--- config.mk ---
export PLATFORM = asap7
export DESIGN_NAME = bus_split_stage
export DESIGN_NICKNAME = d
export VERILOG_FILES = /design/src/rtl/bus_split_pkg.sv /design/src/rtl/bus_split_skid.sv /design/src/rtl/bus_split_stage.sv
export SDC_FILE = /design/constraint.sdc
export NUM_CORES = 1
export LEC_CHECK = 0
export BUFFER_PORTS_ARGS = -buffer_cell BUFx4_ASAP7_75t_R
export CAP_MARGIN = 20
export CORE_MARGIN = 1
export CORE_UTILIZATION = 48
export CORNER = TC
export CTS_CLUSTER_DIAMETER = 5
export DETAILED_ROUTE_END_ITERATION = 12
export GPL_TIMING_DRIVEN = 0
export HOLD_SLACK_MARGIN = 5.0
export PLACE_DENSITY_LB_ADDON = 0.25
export SYNTH_ARGS = -nofsm -noshare
export SYNTH_HDL_FRONTEND = slang
export SYNTH_SLANG_ARGS = --single-unit
--- constraint.sdc ---
# times in ps, capacitances in fF
create_clock -name clk -period 220 [get_ports clk]
set_clock_uncertainty 5 [all_clocks]
set_input_delay 0 -clock clk [delete_from_list [all_inputs] [get_ports clk]]
set_output_delay 0 -clock clk [all_outputs]
set_load 2 [all_outputs]
--- src/rtl/bus_split_pkg.sv ---
// bus_split_pkg: shared state encoding and parameter defaults for the bus split stage
package bus_split_pkg;
  typedef enum logic [1:0] {EMPTY, ONE, FULL} state_e;
  localparam int WIDTH_DEF = 2;
  localparam int CNT_W_DEF = 8;
endpackage

--- src/rtl/bus_split_skid.sv ---
// bus_split_skid: 2-entry skid buffer (head/tail) with registered src_ready
module bus_split_skid
  import bus_split_pkg::*;
#(
  parameter int WIDTH = WIDTH_DEF
) (
  input  logic             clk,
  input  logic             rst_n,
  input  logic             src_valid,
  output logic             src_ready,
  input  logic [WIDTH-1:0] src_bus,
  input  logic             flush,
  output logic             sink_valid,
  input  logic             sink_ready,
  output logic [WIDTH-1:0] head
);
  state_e state_q, state_d;
  logic [WIDTH-1:0] head_q, head_d, tail_q, tail_d;
  logic ready_q, ready_d;
  logic src_fire, sink_fire;
  assign src_fire  = src_valid & ready_q;
  assign sink_fire = sink_valid & sink_ready;
  always_ff @(posedge clk or negedge rst_n)
    if (!rst_n) begin
      state_q <= EMPTY;
      head_q  <= '0;
      tail_q  <= '0;
      ready_q <= 1'b0;
    end else begin
      state_q <= state_d;
      head_q  <= head_d;
      tail_q  <= tail_d;
      ready_q <= ready_d;
    end
  always_comb begin
    state_d = state_q;
    head_d  = head_q;
    tail_d  = tail_q;
    if (flush) state_d = EMPTY;
    else
      case (state_q)
        EMPTY: if (src_fire) begin
          state_d = ONE;
          head_d  = src_bus;
        end
        ONE: begin
          state_d = src_fire == sink_fire ? ONE : (src_fire ? FULL : EMPTY);
          head_d  = src_fire && sink_fire ? src_bus : head_q;
          tail_d  = src_fire && !sink_fire ? src_bus : tail_q;
        end
        FULL: if (sink_fire) begin
          state_d = ONE;
          head_d  = tail_q;
        end
        default: state_d = EMPTY;
      endcase
    ready_d = state_d != FULL;
  end
  always_comb begin
    sink_valid = state_q != EMPTY;
    src_ready  = ready_q;
    head       = head_q;
  end
  a_no_fire_full: assert property (@(posedge clk) disable iff (!rst_n) !(state_q == FULL && src_fire));
endmodule

--- src/rtl/bus_split_stage.sv ---
// bus_split_stage: skid-buffered word split into a lane-cleared bus and a scalar, with transfer count
module bus_split_stage
  import bus_split_pkg::*;
#(
  parameter int WIDTH      = WIDTH_DEF,
  parameter int SCALAR_IDX = 0,
  parameter int CNT_W      = CNT_W_DEF
) (
  input  logic             clk,
  input  logic             rst_n,
  input  logic             src_valid,
  output logic             src_ready,
  input  logic [WIDTH-1:0] src_bus,
  input  logic             flush,
  output logic             sink_valid,
  input  logic             sink_ready,
  output logic [WIDTH-1:0] sink_bus,
  output logic             scalar_sink,
  output logic [CNT_W-1:0] xfer_count
);
  localparam logic [WIDTH-1:0] LANE = WIDTH'(1) << SCALAR_IDX;
  logic [WIDTH-1:0] head;
  logic [CNT_W-1:0] cnt_q, cnt_d;
  bus_split_skid #(.WIDTH(WIDTH)) u_skid (
    .clk        (clk),
    .rst_n      (rst_n),
    .src_valid  (src_valid),
    .src_ready  (src_ready),
    .src_bus    (src_bus),
    .flush      (flush),
    .sink_valid (sink_valid),
    .sink_ready (sink_ready),
    .head       (head)
  );
  always_ff @(posedge clk or negedge rst_n)
    if (!rst_n) cnt_q <= '0;
    else        cnt_q <= cnt_d;
  always_comb begin
    cnt_d       = cnt_q + CNT_W'(sink_valid & sink_ready);
    sink_bus    = sink_valid ? head & ~LANE : '0;
    scalar_sink = sink_valid & head[SCALAR_IDX];
    xfer_count  = cnt_q;
  end
  a_idx_range: assert property (@(posedge clk) SCALAR_IDX < WIDTH);
endmodule

---- Word level (Yosys, flattened, before mapping) ----
Index checks and enable logic that the tools add are counted.
cells by class
  eq/ne operators ......................... 7
  divide/modulo/power cells ............... 0
  muxes and demuxes ....................... 11
  bitwise gates (word level) .............. 5
  magnitude comparators ................... 0
  add/subtract/negate cells ............... 1
  reduce and logical (&&, ||, !) cells .... 8
  shifts and indexed selects .............. 0
  multiply operators ...................... 0
operators with widths
  kind                  number
  $mux W2               9
  $pmux W2 S3           2
  $add A8 B1 Y8         1
  $ne A2 B1 Y1 const B  3
  $reduce_and A5 Y1     1
  $and A1 B1 Y1         4
  $reduce_and A3 Y1     1
  $reduce_bool A3 Y1    1
  $eq A2 B1 Y1 const B  1
  $eq A2 B2 Y1 const B  1
  $logic_and A1 B1 Y1   2
  $logic_not A2 Y1      1
  $ne A2 B2 Y1 const B  1
  $reduce_bool A2 Y1    1
  $eq A1 B1 Y1          1
  $logic_not A1 Y1      1
  $not A1 Y1            1
word-level totals
  latch bits .............................. 0
  output and inout port bits .............. 13
  ROM bits ................................ 0
  memories ................................ 0
  logic and storage cells ................. 37
  register bits after elaboration ......... 15
  bits of input ports ..................... 7
  bits in writable memories ............... 0

---- Logic depth before layout (Yosys ltp) ----
Gate-level depths: netlist of run 1.
  word-level depth ........................ 7
  mapped depth ............................ 5
  depth with buffers taken out ............ 4

---- By module ----
A second synthesis of run 1 with hierarchy kept.
second synthesis, totals
  cell total of the unflattened synthesis .. 85
  area, all modules ....................... 11.693 um^2
by module, submodules not included
  module           instances  seq. area each (um^2)  area an instance (um^2)  cells each
  bus_split_skid   1          2.654                  5.949                    47
  bus_split_stage  1          3.033                  5.745                    38

---- Worst setup path after synthesis of run 1 ----
OpenSTA, ideal clock, no wires.
  path kind ............................... register to register
  from .................................... register cnt_q[3], in the netlist xfer_count[3]
  to ...................................... register cnt_q[7], in the netlist xfer_count[7]
  data arrival time ....................... 205.8 ps
  clock period less this slack ............ 237.0 ps
  path buffers ............................ 0
  setup slack ............................. -17.0 ps
  stages on the path, launching flop included .. 5
  library setup time ...................... 26.2 ps
  required time ........................... 188.8 ps
  cells stage by stage .................... DFFASRHQNx1 -> OR4x1 -> OR4x1 -> OR3x1 -> XNOR2x1
between the ends
  longest elaborated chain between the ends .. 1
RTL lines
  item                      RTL line               source
  start: declaration        bus_split_stage.sv:23  logic [CNT_W-1:0] cnt_q, cnt_d;
  start signal: assignment  bus_split_stage.sv:37  else cnt_q <= cnt_d;
  $add A8 B1 Y8             bus_split_stage.sv:39  cnt_d = cnt_q + CNT_W'(sink_valid & sink_ready);
  via cnt_d[7]              bus_split_stage.sv:23
The timed path passes the listed nets, and every way through them passes these cells.
A chain may end at the register's enable or synchronous reset.

---- Worst setup path after layout of run 1 ----
  from .................................... register cnt_q[1], in the netlist xfer_count[1]
  to ...................................... register cnt_q[7], in the netlist xfer_count[7]
Same word-level chain as after synthesis.

==> results of run 1 <==
worst max path at each step:
stage / from / end / slack, ps / cells past startpoint
floorplan: xfer_count[3] / xfer_count[7] / -15 / 4
global placement: xfer_count[3] / xfer_count[7] / -20 / 4
detailed placement: xfer_count[2] / xfer_count[7] / -22 / 4
CTS: xfer_count[1] / xfer_count[7] / -13 / 4
global route: xfer_count[1] / xfer_count[7] / -15 / 4
finish: xfer_count[1] / xfer_count[7] / -8 / 4
metal layers:
metal	GRT usage, %	share of wire, %
M7	0	0
M3	13.13	52
M5	2.435	3.6
M6	0	0
M4	1.871	8.5
M2	12.85	35
layout by cell type (no fill, tap or decap):
cell,n
TIELOx1,1
OA211x2,1
AO32x1,1
OR3x1,5
OR4x2,1
AND2x2,4
NAND2x1,2
XNOR2x2,3
BUFx2,17
AND3x1,3
AND4x2,1
DFFASRHQNx1,15
OR2x2,3
BUFx4,18
OR4x1,3
BUFx3,10
AND2x4,1
OA21x2,5
INVx1,15
TIEHIx1,15
AOI22x1,2
AO21x1,1
XNOR2x1,2
NOR2x1,3
BUFx6f,1
OAI21x1,5
OR5x1,1
repair_timing:
| action | CTS | global route |
|---|---|---|
| hold buffers | 12 | 0 |
| gates resized for setup | 0 | 0 |
| endpoints found under the setup margin | 9 | 9 |
| hold endpoints to repair | 22 | 0 |
| pin swaps | 4 | 5 |
| setup buffers | 8 | 2 |
area by class of cell:
| type | instances | area (sq um) |
|---|---|---|
| Buffer | 2 | 0.2187 |
| Clock buffer | 4 | 0.2916 |
| Fill cell | 108 | 6.605 |
| Inverter | 15 | 0.6561 |
| Multi-Input combinational cell | 47 | 5.088 |
| Sequential cell | 15 | 5.686 |
| Tap cell | 36 | 1.050 |
| Tie cell | 16 | 0.6998 |
| Timing Repair Buffer | 40 | 3.587 |
stage by stage:
step           hold WS (ps)  setup WS (ps)
2_1_floorplan        -26.16         -14.51
3_3_place_gp          2.211         -20.18
3_5_place_dp          2.577         -21.57
4_1_cts               6.073         -12.98
5_1_grt               7.629         -14.97
6_report              5.984         -7.713
cell families (layout without fill, tap and decap cells):
logic type | Yosys count | in the layout | synth area share, %
flops | 15 | 15 | 48.45
other cells | 2 | 16 | 0.7453
buf+inv | 17 | 61 | 7.453
compound gates | 15 | 15 | 14.53
xor+xnor | 5 | 5 | 7.081
simple gates | 27 | 27 | 21.74
power groups by stage:
stage               clock, mW  combinational (mW)  sequential [mW]
floorplan                   0              0.0882            0.140
global placement            0               0.137            0.142
detailed placement          0               0.139            0.143
CTS                    0.0441               0.159            0.136
global route           0.0468               0.176            0.138
finish                 0.0435               0.168            0.135
flip-flops by register name (all words and copies together) (netlist names):
name,flops
xfer_count,8
u_skid.tail_q,2
u_skid.head,2
u_skid.state_q,2
u_skid.src_ready,1
critical path: stages (launching register included):
cell and delay (ps):
DFFASRHQNx1 66, OR4x1 41, OR4x1 46, OR3x1 38
XNOR2x1 14
==> insert_results.sql, run 1 <==
INSERT INTO impl_metrics (metric_group, metric, value, unit) VALUES
('synthesis', 'yosysWarningCount', '1', ''),
('synthesis', 'synthesis.area_per_instance', '0.1449', 'sq um'),
('power', 'part_of_the_power_in_registers', '39.0', '%'),
('synthesis', 'post_synth_main_area_contributors', 'DFFASRHQNx1, INVx1, OAI21x1', ''),
('routing', 'routed_wire_length_per_instance', '1.274', 'um'),
('cells_and_area', 'post_route_cells_drive_above_1_share', '46.76', '%'),
('power', 'switching_share', '33.20', '%'),
('power', 'comb_power_share', '48.5', '%'),
('cts', 'tritoncts', 'done', ''),
('floorplanning', 'num_rows', '18', ''),
('grt', 'pin_count_of_the_biggest_net_entering_global_routing', '16', ''),
('floorplanning', 'pin_count', '20', ''),
('sta', 'finalHoldViolCount', '0', ''),
('floorplanning', 'initial_utilization', '49.15', '%'),
('synthesis', 'mappedNetlistArea', '11.74', 'sq um'),
('cells_and_area', 'antenna_diodes', '0', ''),
('power', 'static_leakage', '12.73', 'nW'),
('synthesis', 'postSynthRegisterBits', '15', ''),
('setup_path', 'crit_path_end_kind', 'flop', ''),
('grt', 'globalRouteTotalUtil', '6.196', '%'),
('sta', 'achievable-frequency', '4391', 'MHz'),
('routing', 'wirelength', '223', 'um'),
('sta', 'share_of_the_cycle_needed_by_the_critical_path_after_routing', '103.5', '%'),
('floorplanning', 'core_region_area', '23.88', 'sq um'),
('synthesis', 'async_flop_share', '100.0', '%'),
('cts', 'ctsRootBufferMaster', 'BUFx2', ''),
('sta', 'final-max-slew-violation-count', '0', ''),
('power', 'power.clock.fraction', '12.5', '%'),
('place', 'gp_congestion', '0.4796', ''),
('status', 'status', 'complete, but fails checks', ''),
('cells_and_area', 'final_net_count', '147', ''),
('cells_and_area', 'postLayoutCellArea', '17.28', 'sq um'),
('power', 'power.net_switching', '0.1153', 'mW'),
('synthesis', 'synth-seq-area-share', '48.45', '%'),
('synthesis', 'netlist_instances', '81', ''),
('worst_hold_path', 'worst_hold_path_type', 'in2async', ''),
('synthesis', 'synth_top_area_share', '48.45', '%'),
('synthesis', 'yosys_most_used_dff', 'DFFASRHQNx1', ''),
('cts', 'skew_pair_late_insertion_delay', '43', 'ps'),
('power', 'internal_power', '0.2320', 'mW'),
('grt', 'global_route_wire_length_before_repair', '387', 'um'),
('floorplanning', 'dieHeight', '6.944', 'um'),
('routing', 'route.m4.wl', '19', 'um'),
('routing', 'detailedRoute.firstIterationViolations', '22', ''),
('grt', 'grt_overflow_total', '0', ''),
('routing', 'm2Wirelength', '78', 'um'),
('setup_path', 'worstPathArrival', '249', 'ps'),
('synthesis', 'synth_cell_types', '25', ''),
('status', 'violations_in_the_final_reports', 'setup timing', ''),
('floorplanning', 'die_w', '6.944', 'um'),
('cts', 'clockBufferDepth', '2', ''),
('routing', 'total_via_count_in_the_routed_design', '931', ''),
('cells_and_area', 'stdcell_count', '175', ''),
('cts', 'cts.htree.levels', '1', ''),
('synthesis', 'synth_largest_area_cell', 'DFFASRHQNx1', ''),
('cts', 'clkSlewWorstSetupHoldPaths', '27', 'ps'),
('grt', 'grt_pass1_vias', '925', ''),
('place', 'dp.final_hpwl', '155.5', 'um'),
('setup_path', 'r2r_slack', '-8', 'ps'),
('sta', 'fin_tns_setup', '-31.62', 'ps'),
('sta', 'worstMarginPinSlew', '65.56', 'ps'),
('sta', 'setup_violations', '7', ''),
('sta', 'final.setup.worst_slack', '-7.713', 'ps'),
('cells_and_area', 'syn_to_final_growth', '47.20', '%'),
('power', 'power', '0.3473', 'mW'),
('cts', 'cts.sinks', '15', ''),
('synthesis', 'netlist_top_cells_count', 'DFFASRHQNx1, INVx1, OA21x2, OAI21x1, OR3x1', ''),
('place', 'numPlacedInstances', '149', ''),
('cts', 'numCtsBuffers', '3', ''),
('routing', 'routed_via_density', '5.320', ''),
('sta', 'final_period_demand_of_the_worst_path', '227.7', 'ps');
(Power assumes the default switching activity.)
==> run 2: changes to the inputs <==
CTS_BUF_LIST = BUFx16f_ASAP7_75t_R   (was default)
==> insert_results.sql, run 2 (same netlist as run 1, synthesis figures left out) <==
INSERT INTO impl_metrics (metric_group, metric, value, unit) VALUES
('routing', 'post-route-drc-count', '0', ''),
('floorplanning', 'pin_count', '20', ''),
('cts', 'clkSlewWorstSetupHoldPaths', '9', 'ps'),
('routing', 'routed_via_density', '5.266', ''),
('floorplanning', 'num_rows', '18', ''),
('cts', 'tritoncts', 'done', ''),
('power', 'power.density', '24260', 'nW/um^2'),
('worst_hold_path', 'worst_hold_path_type', 'in2reg', ''),
('setup_path', 'critPathRequiredTime', '231', 'ps'),
('routing', 'total_via_count_in_the_routed_design', '890', ''),
('status', 'status', 'complete, but fails checks', ''),
('routing', 'routed_wire_length_per_instance', '1.337', 'um'),
('worst_hold_path', 'hold_path_depth', '3', ''),
('grt', 'global_route_wire_length_before_repair', '389', 'um'),
('floorplanning', 'dieHeight', '6.944', 'um'),
('cells_and_area', 'largest_register_ffs', '8', ''),
('routing', 'detailedRoute.firstIterationViolations', '26', ''),
('cts', 'skew_pair_late_insertion_delay', '36', 'ps'),
('cells_and_area', 'syn_to_final_growth', '49.94', '%'),
('setup_path', 'crit_type', 'reg2reg', ''),
('cts', 'numCtsBuffers', '3', ''),
('place', 'placement.io_buffers', '18', ''),
('grt', 'globalRouteTotalUtil', '6.390', '%'),
('power', 'power', '0.4269', 'mW'),
('sta', 'final.setup.worst_slack', '-7.779', 'ps'),
('sta', 'final-max-slew-violation-count', '0', ''),
('worst_hold_path', 'holdPathEnd', 'u_skid.tail_q[0]', ''),
('sta', 'achievable-frequency', '4390', 'MHz'),
('sta', 'worstMarginPinSlew', '65.74', 'ps'),
('cells_and_area', 'fillers', '108', ''),
('floorplanning', 'die_area', '48.22', 'sq um'),
('run', 'max-cap-violations', '0', ''),
('setup_path', 'timing.reg2reg.worst_path_depth', '4', ''),
('sta', 'final_period_demand_of_the_worst_path', '227.8', 'ps'),
('setup_path', 'regToRegEndpoint', 'xfer_count[7]', ''),
('setup_path', 'cp_max_fo', '3', ''),
('sta', 'rsz0062_at_grt', 'true', ''),
('cells_and_area', 'layout_commonest_cell', 'BUFx4', ''),
('sta', 'fin_tns_setup', '-22.54', 'ps'),
('setup_path', 'r2r_slack', '-8', 'ps'),
('cells_and_area', 'antenna_diodes', '0', ''),
('power', 'static_leakage', '13.77', 'nW'),
('setup_path', 'worstSetupStartpointType', 'flop', ''),
('sta', 'relSlewSlack', '79.45', '%'),
('status', 'violations_in_the_final_reports', 'setup timing', ''),
('setup_path', 'r2r_start', 'xfer_count[1]', ''),
('routing', 'wirelength', '226', 'um'),
('setup_path', 'worstPathArrival', '239', 'ps'),
('power', 'peakVddDrop', '14.65', 'mV'),
('sta', 'setup_violations', '5', ''),
('place', 'gp_congestion', '0.4796', ''),
('worst_hold_path', 'worstHoldStart', 'src_bus[0]', ''),
('cells_and_area', 'layout.cells.most_common_list', 'BUFx4, INVx1, DFFASRHQNx1, TIEHIx1', ''),
('cts', 'cts.sinks', '15', ''),
('floorplanning', 'die_w', '6.944', 'um'),
('grt', 'grt_pass1_vias', '895', ''),
('place', 'dp.final_hpwl', '155.5', 'um'),
('routing', 'drtPass1Iterations', '2', ''),
('cts', 'clockBufferDepth', '2', ''),
('grt', 'pin_count_of_the_biggest_net_entering_global_routing', '16', ''),
('routing', 'ant_nets', '0', ''),
('grt', 'grt_overflow_total', '0', ''),
('place', 'preCtsSetupSlack', '-21.57', 'ps'),
('sta', 'share_of_the_cycle_needed_by_the_critical_path_after_routing', '103.5', '%'),
('cells_and_area', 'final_net_count', '141', ''),
('floorplanning', 'core_region_area', '23.88', 'sq um'),
('cts', 'cts.htree.levels', '1', ''),
('setup_path', 'crit_path_end_kind', 'flop', ''),
('cells_and_area', 'post_route_cells_drive_above_1_share', '43.61', '%'),
('floorplanning', 'initial_utilization', '49.15', '%'),
('cts', 'ctsRootBufferMaster', 'BUFx16f', ''),
('sta', 'finalHoldViolCount', '0', '');
-- run 2: critical path: stages, from the launching register on --
cell and delay [ps]:
DFFASRHQNx1 65, OR4x1 39, OR4x1 47, OR3x1 38, XNOR2x1 14
-- run 2: report_power, final --
group | internal [mW] | total, mW | switching (mW)
clock network | 0.0950 | 0.130 | 0.0345
logic | 0.0918 | 0.159 | 0.0670
registers | 0.116 | 0.139 | 0.0221
total | 0.303 | 0.427 | 0.124
-- run 2: how the worst max path moves through the flow --
stage	from	endpoint	slack, ps	depth (start not counted)
2_1_floorplan	xfer_count[3]	xfer_count[7]	-15	4
3_3_place_gp	xfer_count[3]	xfer_count[7]	-20	4
3_5_place_dp	xfer_count[2]	xfer_count[7]	-22	4
4_1_cts	xfer_count[1]	xfer_count[7]	-9	4
5_1_grt	xfer_count[1]	xfer_count[7]	-13	4
6_report	xfer_count[1]	xfer_count[7]	-8	4
-- run 2: stage by stage --
| stage | instance area [sq um] | instances | hold slack (ps) | util, % |
|---|---|---|---|---|
| final | 17.60 | 169 | 9.279 | 73.69 |
| after floorplan | 12.35 | 95 | -26.16 | - |
| after CTS | 17.45 | 168 | 9.324 | 73.08 |
| after global routing | 17.60 | 169 | 9.276 | 73.69 |
| after global placement | 15.24 | 149 | 2.211 | 63.80 |
| after detailed placement | 15.24 | 149 | 2.577 | 63.80 |
-- run 2: per-layer routing --
metal | global-route usage [%] | vias to the layer above | wire length, um
M3 | 13.32 | 62 | 116
M5 | 2.870 | 0 | 11
M4 | 2.211 | 14 | 19
M7 | 0 | - | 0
M2 | 12.93 | 465 | 78
M6 | 0 | 0 | 0
M1 | - | 349 | -
-- run 2: area by class of cell --
type	instances	area (sq um)	share of cell area (%)
Clock inverter	1	0.04374	0.2485
Multi-Input combinational cell	47	5.088	28.91
Tap cell	36	1.050	5.965
Inverter	15	0.6561	3.728
Timing Repair Buffer	34	3.193	18.14
Buffer	2	0.2187	1.243
Tie cell	16	0.6998	3.977
Sequential cell	15	5.686	32.31
Clock buffer	3	0.9623	5.468
-- run 2: what timing repair did --
item / in CTS / in global routing
hold buffers: 7 / 0
hold endpoints to repair: 21 / 0
setup buffers: 8 / 1
cloned: 0 / 0
gates resized for setup: 0 / 1
endpoints found under the setup margin: 6 / 8
pin swaps: 4 / 5
==> run 3: changes to the inputs <==
CTS_BUF_LIST = default   (was BUFx16f_ASAP7_75t_R)
REMOVE_ABC_BUFFERS = 1   (was default)
==> insert_results.sql, run 3 (same netlist as run 1, synthesis figures left out) <==
INSERT INTO impl_metrics (metric_group, metric, value, unit) VALUES
('setup_path', 'cp_max_fo', '3', ''),
('grt', 'globalRouteTotalUtil', '5.954', '%'),
('routing', 'm2Wirelength', '72', 'um'),
('floorplanning', 'die_area', '48.22', 'sq um'),
('floorplanning', 'initial_utilization', '49.15', '%'),
('routing', 'wirelength', '211', 'um'),
('setup_path', 'critPathRequiredTime', '241', 'ps'),
('sta', 'finalHoldViolCount', '0', ''),
('cells_and_area', 'syn_to_final_growth', '51.68', '%'),
('cts', 'clkSlewWorstSetupHoldPaths', '27', 'ps'),
('setup_path', 'crit_path_end_kind', 'flop', ''),
('sta', 'final.setup.worst_slack', '-8.701', 'ps'),
('grt', 'grt_overflow_total', '0', ''),
('routing', 'route.m4.wl', '13', 'um'),
('cts', 'cts.htree.levels', '1', ''),
('routing', 'routed_wire_length_per_instance', '1.185', 'um'),
('setup_path', 'critPathLaunch', 'xfer_count[2]', ''),
('cts', 'numCtsBuffers', '3', ''),
('sta', 'final_period_demand_of_the_worst_path', '228.7', 'ps'),
('setup_path', 'crit_type', 'reg2reg', ''),
('cells_and_area', 'final_net_count', '150', ''),
('cts', 'skew_pair_late_insertion_delay', '43', 'ps'),
('cells_and_area', 'layout_commonest_cell', 'BUFx2', ''),
('grt', 'grt_pass1_vias', '917', ''),
('power', 'power', '0.3521', 'mW'),
('routing', 'total_via_count_in_the_routed_design', '925', ''),
('routing', 'drtPass1Iterations', '2', ''),
('power', 'peakVddDrop', '9.383', 'mV'),
('routing', 'detailedRoute.firstIterationViolations', '10', ''),
('setup_path', 'worst_path_max_delay_cell', 'DFFASRHQNx1', ''),
('routing', 'routed_via_density', '5.197', ''),
('sta', 'rsz0062_at_grt', 'true', ''),
('sta', 'hold-worst-slack', '14.48', 'ps'),
('run', 'max-cap-violations', '0', ''),
('grt', 'global_route_wire_length_before_repair', '373', 'um'),
('floorplanning', 'pin_count', '20', ''),
('cells_and_area', 'final-seq-area', '5.686', 'sq um'),
('place', 'gp_congestion', '0.4753', ''),
('setup_path', 'r2r_start', 'xfer_count[2]', ''),
('floorplanning', 'die_w', '6.944', 'um'),
('sta', 'relSlewSlack', '79.96', '%'),
('setup_path', 'worstSetupStartpointType', 'flop', ''),
('place', 'dp.final_hpwl', '144.6', 'um'),
('sta', 'achievable-frequency', '4373', 'MHz'),
('setup_path', 'critical_path.max_stage_delay', '64', 'ps'),
('cells_and_area', 'multi_input_area', '5.205', 'sq um'),
('sta', 'final-max-slew-violation-count', '0', ''),
('power', 'power.density', '19780', 'nW/um^2'),
('cells_and_area', 'largest_register_ffs', '8', ''),
('routing', 'ant_nets', '0', ''),
('routing', 'm3_length', '106', 'um'),
('sta', 'worstMarginPinSlew', '64.13', 'ps'),
('setup_path', 'crit_path_frequent_cell', 'OR4x1', ''),
('cells_and_area', 'final_core_util', '74.54', '%'),
('cells_and_area', 'fillers', '124', ''),
('setup_path', 'cp_cell_sequence', 'OR4x1 -> OR4x1 -> OR3x1 -> XNOR2x1', ''),
('status', 'violations_in_the_final_reports', 'setup timing', ''),
('worst_hold_path', 'worstHoldStart', 'sink_ready', ''),
('cts', 'clockBufferDepth', '2', ''),
('cells_and_area', 'layout.cells.most_common_list', 'BUFx2, BUFx4, INVx1, DFFASRHQNx1, TIEHIx1', ''),
('sta', 'setup_violations', '8', ''),
('status', 'status', 'complete, but fails checks', ''),
('floorplanning', 'core_region_area', '23.88', 'sq um'),
('floorplanning', 'dieHeight', '6.944', 'um'),
('floorplanning', 'num_rows', '18', ''),
('cts', 'cts.sinks', '15', ''),
('grt', 'pin_count_of_the_biggest_net_entering_global_routing', '16', ''),
('worst_hold_path', 'worst_hold_path_type', 'in2reg', ''),
('setup_path', 'worstPathArrival', '250', 'ps'),
('cts', 'ctsRootBufferMaster', 'BUFx2', ''),
('sta', 'share_of_the_cycle_needed_by_the_critical_path_after_routing', '104.0', '%'),
('place', 'placement.io_buffers', '18', ''),
('routing', 'post-route-drc-count', '0', ''),
('power', 'static_leakage', '13.48', 'nW'),
('cells_and_area', 'antenna_diodes', '0', ''),
('cells_and_area', 'post_route_cells_drive_above_1_share', '49.30', '%'),
('cts', 'tritoncts', 'done', '');
run 3: cell types whose count changed in the layout (fill, tap and decap cells not counted), sizes merged:
cell and change:
INV -1, BUF +10
run 3: critical path: cells and delay by family (launching register included):
family	cells	cell delay, ps
DFF	1	64
xor gates and xnor gates	1	14
and+or+nand+nor	3	128
run 3: layout make-up:
type	instances	share of cell area (%)
Sequential cell	15	31.94
Multi-Input combinational cell	47	29.24
Timing Repair Buffer	45	23.67
Tap cell	36	5.897
Tie cell	16	3.931
Inverter	15	3.685
Clock buffer	4	1.638
run 3: final timing paths:
check / to / slack (ps) / depth (start not counted)
worst max-delay path: xfer_count[7] / -9 / 4
worst min-delay path: xfer_count[0] / 14 / 4
worst max register to register: xfer_count[7] / -9 / 4
worst min register to register: u_skid.head[1] / 57 / 1
max in group asynchronous: u_skid.head[1] / 168 / 5
min in group asynchronous: u_skid.src_ready / 20 / 5
run 3: through the flow:
step           std cells  setup slack (ps)  instance area, sq um  TNS [ps]
6_report             178            -8.701                 17.80    -43.90
5_1_grt              178            -13.55                 17.80    -104.5
4_1_cts              175            -7.800                 17.42    -41.42
3_5_place_dp         147            -39.12                 15.02    -230.3
3_3_place_gp         147            -37.19                 15.02    -221.4
2_1_floorplan         93            -29.74                 12.13    -133.4
run 3: per-layer routing:
layer / global-route usage [%] / part of all wire, %
M2: 11.64 / 34
M3: 11.64 / 50
M4: 1.956 / 6.2
M5: 4.261 / 8.5
M6: 0 / 0
M7: 0 / 0
run 3: power breakdown:
group	internal, mW	switching, mW	total, mW
logic	0.103	0.0697	0.172
registers	0.115	0.0208	0.136
clock network	0.0185	0.0253	0.0438
run 3: what timing repair did:
action	CTS	global route
cloned	0	0
hold buffers	13	0
endpoints found under the setup margin	11	12
resized for setup	4	3
setup buffers	11	3
hold endpoints to repair	22	0
pin swaps	7	7
